===== src/rtl/uart_packet_rx.sv =====
// Packet assembler: frames UART bytes into length-prefixed packets, checks the
// header and hands type + payload to the consumer over a valid/ready handshake.
module uart_packet_rx #(
    parameter int MAX_LEN        = 16,
    parameter int MIN_LEN        = 8,
    parameter int TIMEOUT_CYCLES = 12000
) (
    input  logic                      sys_clk,
    input  logic                      rst_n,
    input  logic                      rx_valid,
    input  logic [7:0]                rx_byte,
    input  logic                      rx_error,
    output logic                      pkt_valid,
    input  logic                      pkt_ready,
    output logic [7:0]                pkt_type,
    output logic [7:0]                pkt_len,
    output logic [(MAX_LEN-4)*8-1:0]  pkt_payload,
    output logic                      ping,
    output logic                      err_short,
    output logic                      err_long,
    output logic                      err_header,
    output logic                      err_frame,
    output logic                      err_timeout,
    output logic                      err_overrun,
    output logic                      busy
);

    localparam int PAY_BYTES = MAX_LEN - 4;
    localparam int TMO_W     = $clog2(TIMEOUT_CYCLES);
    localparam int SLOT_W    = (PAY_BYTES > 1) ? $clog2(PAY_BYTES) : 1;

    typedef enum logic [2:0] {
        S_IDLE,
        S_HEADER,
        S_PAYLOAD,
        S_HOLD,
        S_DISCARD
    } state_t;

    typedef struct packed {
        logic ping;
        logic too_short;
        logic too_long;
        logic header;
        logic frame;
        logic timeout;
        logic overrun;
    } pulses_t;

    state_t             state_q, state_d;
    logic [7:0]         cnt_q, cnt_d;
    logic [7:0]         len_q, len_d;
    logic [7:0]         type_q, type_d;
    logic               long_q, long_d;
    logic [TMO_W-1:0]   tmo_q, tmo_d;
    pulses_t            pulse_q, pulse_d;
    logic [7:0]         buf_q [PAY_BYTES];
    logic               clr_buf;
    logic               wr_buf;
    logic [SLOT_W-1:0]  slot;
    logic               in_pkt;
    logic               tmo_hit;

    assign slot    = SLOT_W'(cnt_q - 8'd4);
    assign in_pkt  = state_q inside {S_HEADER, S_PAYLOAD, S_DISCARD};
    // Abort on the edge where the idle count would reach TIMEOUT_CYCLES-1.
    assign tmo_hit = in_pkt && !rx_valid && (tmo_q == TMO_W'(TIMEOUT_CYCLES - 2));

    // NOTE: every variable is given a default first so no path leaves it unassigned and no latch is inferred.
    always_comb begin
        state_d = state_q;
        cnt_d   = cnt_q;
        len_d   = len_q;
        type_d  = type_q;
        long_d  = long_q;
        tmo_d   = tmo_q;
        pulse_d = '0;
        clr_buf = 1'b0;
        wr_buf  = 1'b0;

        if (rx_valid)
            tmo_d = '0;
        else if (!in_pkt)
            tmo_d = '0;
        else if (tmo_q != '1)
            tmo_d = tmo_q + 1'b1;

        if (in_pkt && rx_error) begin
            pulse_d.frame = 1'b1;
            state_d       = S_IDLE;
        end else if (tmo_hit) begin
            pulse_d.timeout = 1'b1;
            state_d         = S_IDLE;
        end else begin
            case (state_q)
                S_IDLE: begin
                    if (rx_error) begin
                        pulse_d.frame = 1'b1;
                    end else if (rx_valid) begin
                        if (rx_byte == 8'd0) begin
                            pulse_d.ping = 1'b1;
                        end else if (rx_byte < 8'(MIN_LEN)) begin
                            pulse_d.too_short = 1'b1;
                        end else begin
                            len_d = rx_byte;
                            cnt_d = 8'd1;
                            if (rx_byte <= 8'(MAX_LEN)) begin
                                clr_buf = 1'b1;
                                state_d = S_HEADER;
                            end else begin
                                long_d  = 1'b1;
                                state_d = S_DISCARD;
                            end
                        end
                    end
                end
                S_HEADER: begin
                    if (rx_valid) begin
                        cnt_d = cnt_q + 8'd1;
                        if (cnt_q == 8'd3) begin
                            type_d  = rx_byte;
                            state_d = S_PAYLOAD;
                        end else if (rx_byte != 8'd0) begin
                            pulse_d.header = 1'b1;
                            long_d         = 1'b0;
                            state_d        = S_DISCARD;
                        end
                    end
                end
                S_PAYLOAD: begin
                    if (rx_valid) begin
                        wr_buf = 1'b1;
                        cnt_d  = cnt_q + 8'd1;
                        if (cnt_q == len_q - 8'd1)
                            state_d = S_HOLD;
                    end
                end
                S_HOLD: begin
                    if (rx_error)
                        pulse_d.frame = 1'b1;
                    else if (rx_valid)
                        pulse_d.overrun = 1'b1;
                    if (pkt_ready)
                        state_d = S_IDLE;
                end
                S_DISCARD: begin
                    if (rx_valid) begin
                        cnt_d = cnt_q + 8'd1;
                        if (cnt_q == len_q - 8'd1) begin
                            pulse_d.too_long = long_q;
                            state_d          = S_IDLE;
                        end
                    end
                end
                default: state_d = S_IDLE;
            endcase
        end
    end

    // NOTE: sequential state uses non-blocking assignments so every register samples pre-edge values.
    always_ff @(posedge sys_clk or negedge rst_n) begin
        if (!rst_n) begin
            state_q <= S_IDLE;
            cnt_q   <= '0;
            len_q   <= '0;
            type_q  <= '0;
            long_q  <= 1'b0;
            tmo_q   <= '0;
            pulse_q <= '0;
        end else begin
            state_q <= state_d;
            cnt_q   <= cnt_d;
            len_q   <= len_d;
            type_q  <= type_d;
            long_q  <= long_d;
            tmo_q   <= tmo_d;
            pulse_q <= pulse_d;
        end
    end

    // NOTE: the payload buffer is reset so unused bytes read as zero even before the first packet.
    always_ff @(posedge sys_clk or negedge rst_n) begin
        if (!rst_n) begin
            for (int i = 0; i < PAY_BYTES; i++)
                buf_q[i] <= '0;
        end else if (clr_buf) begin
            for (int i = 0; i < PAY_BYTES; i++)
                buf_q[i] <= '0;
        end else if (wr_buf) begin
            buf_q[slot] <= rx_byte;
        end
    end

    for (genvar i = 0; i < PAY_BYTES; i++) begin : g_pay
        assign pkt_payload[8*i +: 8] = buf_q[i];
    end

    assign pkt_valid   = (state_q == S_HOLD);
    assign pkt_type    = type_q;
    assign pkt_len     = len_q;
    assign busy        = (state_q != S_IDLE);
    assign ping        = pulse_q.ping;
    assign err_short   = pulse_q.too_short;
    assign err_long    = pulse_q.too_long;
    assign err_header  = pulse_q.header;
    assign err_frame   = pulse_q.frame;
    assign err_timeout = pulse_q.timeout;
    assign err_overrun = pulse_q.overrun;

endmodule


===== config.mk =====
export PLATFORM = asap7
export DESIGN_NAME = uart_packet_rx
export DESIGN_NICKNAME = d
export VERILOG_FILES = /design/src/rtl/uart_packet_rx.sv
export SDC_FILE = /design/constraint.sdc
export NUM_CORES = 1
export LEC_CHECK = 0
export BUFFER_PORTS_ARGS = -buffer_cell BUFx2_ASAP7_75t_R
export CORE_MARGIN = 1.2
export CORE_UTILIZATION = 30
export CORNER = WC
export CTS_BUF_LIST = BUFx8_ASAP7_75t_R
export DETAILED_ROUTE_END_ITERATION = 8
export PLACE_DENSITY = 0.51
export SLEW_MARGIN = 25
export SYNTH_ARGS = -nofsm -noshare
export SYNTH_HDL_FRONTEND = slang
export SYNTH_SLANG_ARGS = --single-unit
export TNS_END_PERCENT = 10

===== constraint.sdc =====
# times in ps, capacitances in fF
create_clock -name sys_clk -period 620 [get_ports sys_clk]
set_input_delay 31 -clock sys_clk [delete_from_list [all_inputs] [get_ports sys_clk]]
set_output_delay 31 -clock sys_clk [all_outputs]
set_load 2 [all_outputs]

==> results of run 1 <==
## cells in the final DEF, fill, tap and decap left out, drive strengths merged, types with 7 or more instances in the layout
| cell type | instances |
|---|---|
| BUF | 185 |
| NOR2 | 27 |
| OR3 | 10 |
| XOR2 | 7 |
| OR2 | 29 |
| AND4 | 12 |
| NAND2 | 19 |
| TIEHI | 145 |
| AND3 | 40 |
| OR4 | 7 |
| DFFASRHQN | 145 |
| INV | 161 |
| AO21 | 65 |
| OA211 | 62 |
| AND2 | 33 |
| AO32 | 35 |
| XNOR2 | 12 |
## worst max-delay path: cells and delay by family (launching register included)
kind | cells | cell delay, ps
flops | 1 | 144
compound gates | 1 | 61
simple gates | 3 | 236
buf+inv | 2 | 102
## where the power goes
part | total (mW) | internal, mW | switching, mW
combinational | 0.234 | 0.112 | 0.121
clock | 0.170 | 0.0842 | 0.0859
sequential | 0.218 | 0.187 | 0.0305
total | 0.622 | 0.383 | 0.238
## final cells by class
cell class	count	area share (%)
inverter	148	4.99
tap	142	3.19
sequential	145	42.4
tie	145	4.89
multi-input combinational	394	31.5
clock buffer	18	2.43
clock inverter	14	1.00
timing repair buffer	167	9.64
## stage by stage
step                      utilization (%)  power [mW]  worst slack [ps]
final                                35.1       0.622              64.2
after global routing                 35.1       0.648              40.0
after CTS                            35.1       0.628              65.8
after detailed placement             33.8       0.456              67.8
after global placement               33.8       0.456              78.4
after floorplan                         -       0.407              78.5
## cells by family (layout without fill, tap and decap cells)
| logic type | after synthesis | in the layout | synth area share, % |
|---|---|---|---|
| xor+xnor | 19 | 19 | 2.71 |
| other cells | 1 | 145 | 0.0389 |
| flops | 145 | 145 | 48.8 |
| simple gates | 191 | 191 | 15.8 |
| buf+inv | 282 | 347 | 14.8 |
| compound gates | 184 | 184 | 17.9 |
## worst min-delay path by stage
stage          startpoint          end  slack (ps)  cells past startpoint
5_1_grt          rx_valid  err_overrun           3                      3
3_3_place_gp        rst_n  pkt_type[3]          58                      1
2_1_floorplan       rst_n     cnt_q[0]           3                      0
3_5_place_dp        rst_n  pkt_type[2]          58                      1
6_report         rx_valid  err_overrun           9                      3
4_1_cts          rx_valid  err_overrun           3                      3
## state kept, by name, indices dropped and copies added (netlist names)
signal	flops
pkt_payload	96
pkt_type	8
cnt_q	8
err_long	1
long_q	1
pkt_len	8
err_timeout	1
state_q	3
err_short	1
ping	1
err_header	1
tmo_q	14
err_frame	1
err_overrun	1
## layer usage
metal | up-vias | part of all wire, % | track usage, %
M5 | 0 | 2.8 | 1.92
M2 | 4520 | 40 | 16.3
M1 | 2884 | - | -
M6 | 0 | 0 | 0
M4 | 91 | 7.4 | 2.04
M7 | - | 0 | 0
M3 | 435 | 50 | 14.6
==> reports/metrics.cfg, run 1 <==
[status]
outcome=finished, final reports clean

[final_layout]
antenna_cells=0
fillers=1848
drive_gt1_share_pct=34.1
stdcell_area_um2=130
final_cells=1173
nNetsFinal=1031
register_area_um2=55.0
multi_input_area_um2=40.9
syn_to_final_growth_pct=15.3

[synthesis]
seq_area_frac_synth_pct=48.8
synthCells=822
synth_area_leaders=DFFASRHQNx1 49%, BUFx2 8.2%, OA211x2 6.4%
avgSynthCellArea_um2=0.137
synth_flop_cell=DFFASRHQNx1
async_flop_share_pct=100
yosysMostFrequentCell=INVx1
synth_commonest_cells=148 x INVx1, 145 x DFFASRHQNx1, 127 x BUFx2
netlist_area_um2=113
ys_ff_latch=145
synth_cell_type_count=37
ys_warn_count=1
synth_top_cell_area_share_pct=48.8
post-synth-top-area-cell=DFFASRHQNx1

[power_and_ir_drop]
power_density_nw_per_um2=4800
vdd_drop_max_v=0.00142
p_leak_nw=1400

[placed_design]
dpl_cell_area_um2=125
gp_congestion=0.536
port_buffers=133
hpwlAfterDp_mm=1.99
dp_cells=1135

[clock_network]
cts_hold_buf=6
cts_sinks=145
clk_pin_slew_ps=24
cts_tree=built
cts_max_path_buffers=2
cts_buffers=17
cts-root-buf=BUFx8
postCtsSetupBuffers=0
clkLatencyLatePin_ps=94
htree_levels=4

[global_routing]
overflow=0
grt_pass1_vias=6969
grt_pass1_wl_mm=4.21
grt_max_degree=72
grt_usage_pct=7.16

[min_path]
hold_path_class=input pin to flip-flop

[worst_setup_path]
crit_end=pkt_payload[35]
reg2reg_slack_ps=64
cp_slowest_stage_delay_ps=144
worstPathRequired_ps=702
crit_fanout=10
critPathCaptureType=flip-flop
r2r-end=pkt_payload[35]
crit_arrival_ps=638
rr_worst_depth=6
crit_path_start=state_q[1]
critPathKind=flip-flop to flip-flop
slowest_stage=DFFASRHQNx1
cp_cell_sequence=INVx1, AND5x1, AND3x1, AND3x1, INVx1, OA211x2
reg2reg_from=state_q[1]
cp-start-kind=flip-flop

[sta]
fin_skew_ps=7.79
hold_slack_ps=8.76
tns_ps=0
period_share_pct=89.6
grt_setup_unrepaired=false
slew-limit-headroom_pct=38.1
tightest_slew_ps=198
maxSlewViolCount=0
fmaxAchievable_ghz=1.80
hold_violations=0
post-route-min-period_ps=556
setup_violations=0

[detailed_routing]
wl_m2_mm=1.12
ant_nets=0
m3_length_mm=1.41
vias_per_cell=6.76
first_pass_iters=4
route.detailed.drc=0
wl_m4_um=209
vias=7930
drt_wl_total_mm=2.82
wire_per_inst_um=2.40
drt_iter0_drc=186

[job]
drv_cap=0

[floorplan]
die_h_um=21.8
core_area_um2=370
die_w_um=21.8
start_util_pct=30.4
rows=71
die-area_um2=474
io_pins=134

Power figures use the tool's default switching activity.
==> inputs of run 2 (changes only) <==
- PLACE_DENSITY: 0.51 -> 0.53
==> reports/metrics.cfg, run 2 (synthesis gave the netlist of run 1 again) <==
[sta]
tightest_slew_ps=206  ; +8.02 ps
tns_ps=0  ; unchanged
grt_setup_unrepaired=false
post-route-min-period_ps=553  ; -3.07 ps
period_share_pct=89.2  ; -0.49 points
hold_violations=0  ; unchanged
setup_violations=0  ; unchanged
slew-limit-headroom_pct=35.6  ; -2.5 points
fin_skew_ps=6.76  ; -1.03 ps
fmaxAchievable_ghz=1.81  ; +0.55%
maxSlewViolCount=0  ; unchanged
hold_slack_ps=6.01  ; -2.75 ps

[final_layout]
drive_gt1_share_pct=34.6  ; +0.48 points
largest_reg_flops=96  ; unchanged
final_common_cell=BUFx2
multi_input_area_um2=40.9  ; unchanged
syn_to_final_growth_pct=16.8
final_cells=1179  ; +0.51%
antenna_cells=0  ; unchanged
register_area_um2=55.0  ; unchanged
fillers=1818  ; -1.6%
nNetsFinal=1037  ; +0.58%
final_cell_mix=166 x BUFx2, 148 x INVx1, 145 x DFFASRHQNx1, 145 x TIEHIx1, 65 x AO21x1

[detailed_routing]
vias_per_cell=6.78  ; +0.33%
first_pass_iters=4  ; unchanged
route.detailed.drc=0  ; unchanged
drt_wl_total_mm=2.77  ; -1.6%
drt_iter0_drc=241  ; +30%
ant_nets=0  ; unchanged
wire_per_inst_um=2.35  ; -2.1%
vias=7997  ; +0.84%

[clock_network]
cts_sinks=145  ; unchanged
postCtsSetupBuffers=0  ; unchanged
cts-root-buf=BUFx8
cts_tree=built
cts_buffers=17  ; unchanged
clkLatencyLatePin_ps=93  ; about the same
clk_pin_slew_ps=27  ; +3 ps
htree_levels=4  ; unchanged
cts_max_path_buffers=2  ; unchanged

[global_routing]
grtUsagem4_pct=1.93  ; -0.11 points
overflow=0  ; unchanged
grt_max_degree=75  ; +4.2%
grt_pass1_wl_mm=4.18  ; -0.64%
grt_use_m2_pct=16.5  ; +0.19 points
grt_pass1_vias=7189  ; +3.2%
use_m3_pct=14.1  ; -0.47 points
busiest_layer=M2
grt_usage_pct=7.06  ; -0.098 points

[power_and_ir_drop]
power_density_nw_per_um2=4830  ; +0.64%
vdd_drop_max_v=0.00152  ; +7.2%
power_mw=0.634  ; +1.9%
p_leak_nw=1420  ; +2.0%

[worst_setup_path]
rr_worst_depth=7  ; +1
cp-start-kind=flip-flop
worstPathRequired_ps=682  ; -21 ps
crit_fanout=5  ; -5
crit_path_start=tmo_q[11]
crit_arrival_ps=615  ; -24 ps
reg2reg_from=tmo_q[11]
reg2reg_slack_ps=67  ; +3 ps
critPathKind=flip-flop to flip-flop
critPathCaptureType=flip-flop

[job]
drv_cap=0  ; unchanged

[floorplan]
die_w_um=21.8  ; unchanged
rows=71  ; unchanged
die-area_um2=474  ; unchanged
die_h_um=21.8  ; unchanged
start_util_pct=30.4  ; unchanged
io_pins=134  ; unchanged
core_area_um2=370  ; unchanged

[placed_design]
gp_congestion=0.540  ; +0.90%
port_buffers=133  ; unchanged
hpwlAfterDp_mm=2.00  ; +0.28%
dp_cells=1137  ; +0.18%

[min_path]
hold_path_class=input pin to asynchronous set/reset pin

[status]
outcome=finished, final reports clean

[run 2: changes by cell type in the layout (fill, tap and decap cells not counted), sizes merged]
cell and delta:
CKINVDC +2, BUF +5, INV -1
[run 2: worst paths after layout]
path | endpoint
min in group sys_clk | err_frame
max reg2reg | state_q[1]
min reg2reg | long_q
max in group asynchronous | tmo_q[3]
min | pkt_payload[50]
max | state_q[1]
[run 2: repair_timing]
action / in CTS / in global routing
endpoints found under the setup margin: 0 / 0
hold buffers: 7 / 1
hold endpoints to repair: 45 / 1
[run 2: report_power, final]
| part | switching [mW] | internal [mW] |
|---|---|---|
| sequential | 0.0305 | 0.187 |
| clock | 0.0958 | 0.0850 |
| combinational | 0.121 | 0.113 |
[run 2: worst max-delay path: stages (launching register included)]
cell and delay [ps]:
DFFASRHQNx1 121, OR4x1 73, OR5x1 83, OR3x1 65, OA211x2 69, AOI211x1 38, OA211x2 49, AO21x1 23
[run 2: per-stage QoR]
step,util (%),area (µm²),setup WS [ps]
floorplan,-,119,78.5
global placement,33.8,125,74.9
detailed placement,33.8,125,74.2
CTS,35.4,131,68.1
global route,35.6,131,52.0
finish,35.6,131,67.3
[run 2: final cells by class]
| class | instances | share of cell area [%] |
|---|---|---|
| Clock buffer | 17 | 2.26 |
| Multi-Input combinational cell | 394 | 31.1 |
| Timing Repair Buffer | 173 | 10.2 |
| Sequential cell | 145 | 41.8 |
| Clock inverter | 15 | 1.66 |
| Tie cell | 145 | 4.83 |
| Tap cell | 142 | 3.15 |
| Inverter | 148 | 4.93 |
[run 2: metal layers]
layer | wire (µm) | share of wire (%)
M5 | 78 | 2.8
M6 | 0 | 0
M2 | 1110 | 40
M7 | 0 | 0
M4 | 215 | 7.8
M3 | 1360 | 49
==> inputs of run 3 (changes only) <==
- CELL_PAD_IN_SITES_DETAIL_PLACEMENT: not set -> 1
- CELL_PAD_IN_SITES_GLOBAL_PLACEMENT: not set -> 1
- PLACE_DENSITY: 0.53 -> 0.62
- REMOVE_ABC_BUFFERS: not set -> 1
==> reports/metrics.cfg, run 3 (synthesis gave the netlist of run 1 again) <==
[status]
outcome=finished, final reports clean

[sta]
slew-limit-headroom_pct=43.0  ; +7.4 points
hold_slack_ps=8.33  ; +2.32 ps
fin_skew_ps=7.64  ; +0.875 ps
maxSlewViolCount=0  ; unchanged
period_share_pct=93.3  ; +4.2 points
tightest_slew_ps=182  ; -23.7 ps
tns_ps=0  ; unchanged
post-route-min-period_ps=579  ; +25.8 ps
setup_violations=0  ; unchanged
fmaxAchievable_ghz=1.73  ; -4.5%
hold_violations=0  ; unchanged
setup_slack_ps=41.5  ; -25.8 ps
grt_setup_unrepaired=false

[clock_network]
cts_buffers=17  ; unchanged
cts_hold_buf=8  ; +1
cts_tree=built
cts-root-buf=BUFx8
clk_pin_slew_ps=24  ; -3 ps
cts_max_path_buffers=2  ; unchanged
htree_levels=4  ; unchanged
cts_sinks=145  ; unchanged
postCtsSetupBuffers=0  ; unchanged
clkLatencyLatePin_ps=93  ; about the same

[detailed_routing]
drt_wl_total_mm=2.92  ; +5.5%
m3_length_mm=1.40  ; +2.7%
wl_m2_mm=1.24  ; +12%
vias=8164  ; +2.1%
drt_iter0_drc=218  ; -9.5%
vias_per_cell=6.95  ; +2.4%
first_pass_iters=4  ; unchanged
route.detailed.drc=0  ; unchanged
wire_per_inst_um=2.49  ; +5.8%
wl_m4_um=208  ; -3.3%
ant_nets=0  ; unchanged

[final_layout]
drive_gt1_share_pct=34.3  ; -0.35 points
final_common_cell=BUFx2
largest_reg_flops=96  ; unchanged
register_area_um2=55.0  ; unchanged
fillers=2183  ; +20%
multi_input_area_um2=40.9  ; unchanged
final_cell_mix=164 x BUFx2, 149 x INVx1, 145 x DFFASRHQNx1, 145 x TIEHIx1, 65 x AO21x1
antenna_cells=0  ; unchanged
syn_to_final_growth_pct=15.6
stdcell_area_um2=130  ; -1.0%
nNetsFinal=1033  ; -0.39%

[job]
drv_cap=0  ; unchanged

[power_and_ir_drop]
p_leak_nw=1400  ; -1.4%
vdd_drop_max_v=0.00146  ; -4.2%
power_density_nw_per_um2=4830  ; about the same
power_mw=0.628  ; -0.96%

[worst_setup_path]
crit_fanout=13  ; +8
critPathKind=flip-flop to flip-flop
critPathCaptureType=flip-flop
worstPathRequired_ps=702  ; +20 ps
cp-start-kind=flip-flop
rr_worst_depth=6  ; -1
crit_arrival_ps=660  ; +46 ps
reg2reg_slack_ps=41  ; -26 ps

[floorplan]
core_area_um2=370  ; unchanged
io_pins=134  ; unchanged
die_w_um=21.8  ; unchanged
die-area_um2=474  ; unchanged
start_util_pct=30.4  ; unchanged
die_h_um=21.8  ; unchanged
rows=71  ; unchanged

[global_routing]
grt_usage_pct=7.44  ; +0.38 points
grt_pass1_wl_mm=4.38  ; +4.7%
grt_max_degree=49  ; -35%
grt_pass1_vias=7390  ; +2.8%
overflow=0  ; unchanged

[min_path]
hold_path_class=input pin to asynchronous set/reset pin

[placed_design]
port_buffers=133  ; unchanged
post-place-ws_ps=44.3  ; -29.9 ps
dpl_cell_area_um2=125  ; -0.12%
hpwlAfterDp_mm=2.09  ; +4.4%
gp_congestion=0.566  ; +4.8%

## run 3: final cells by class
class                   instances  area share [%]
clock buffers                  19            2.56
clock inverters                13           0.964
inverters                     148            4.98
multi-input cells             394            31.4
flip-flops and latches        145            42.3
well taps                     142            3.18
tie cells                     145            4.88
repair buffers                169            9.75
## run 3: path summary, 6_finish.rpt
kind                                  from         endpoint
max in group asynchronous            rst_n        err_short
worst min-delay path                 rst_n         cnt_q[7]
worst max-delay path            state_q[1]  pkt_payload[91]
worst min register to register      long_q           long_q
worst max register to register  state_q[1]  pkt_payload[91]
min in group sys_clk              rx_valid      err_overrun
## run 3: layer usage
metal	GRT usage, %	share of wire, %	up-vias
M1	-	-	2888
M2	18.1	42	4761
M3	14.5	48	426
M4	1.90	7.1	89
M5	1.85	2.4	0
M6	0	0	0
M7	0	0	-
## run 3: report_power, final
group	total, mW	switching [mW]	internal, mW
sequential	0.218	0.0306	0.187
clock	0.175	0.0865	0.0884
combinational	0.235	0.122	0.112
total	0.628	0.239	0.387
## run 3: critical path, stage by stage, from the launching register on
cell         delay [ps]
DFFASRHQNx1         144
INVx1                51
AND5x1              102
BUFx2                78
AND3x1               80
INVx1                52
OA211x2              61
## run 3: metrics by stage
| step | std cells | util (%) |
|---|---|---|
| 5_1_grt | 1175 | 35.2 |
| 3_5_place_dp | 1135 | 33.8 |
| 4_1_cts | 1175 | 35.2 |
| 3_3_place_gp | 1135 | 33.8 |
| 2_1_floorplan | 832 | - |
| 6_report | 1175 | 35.2 |
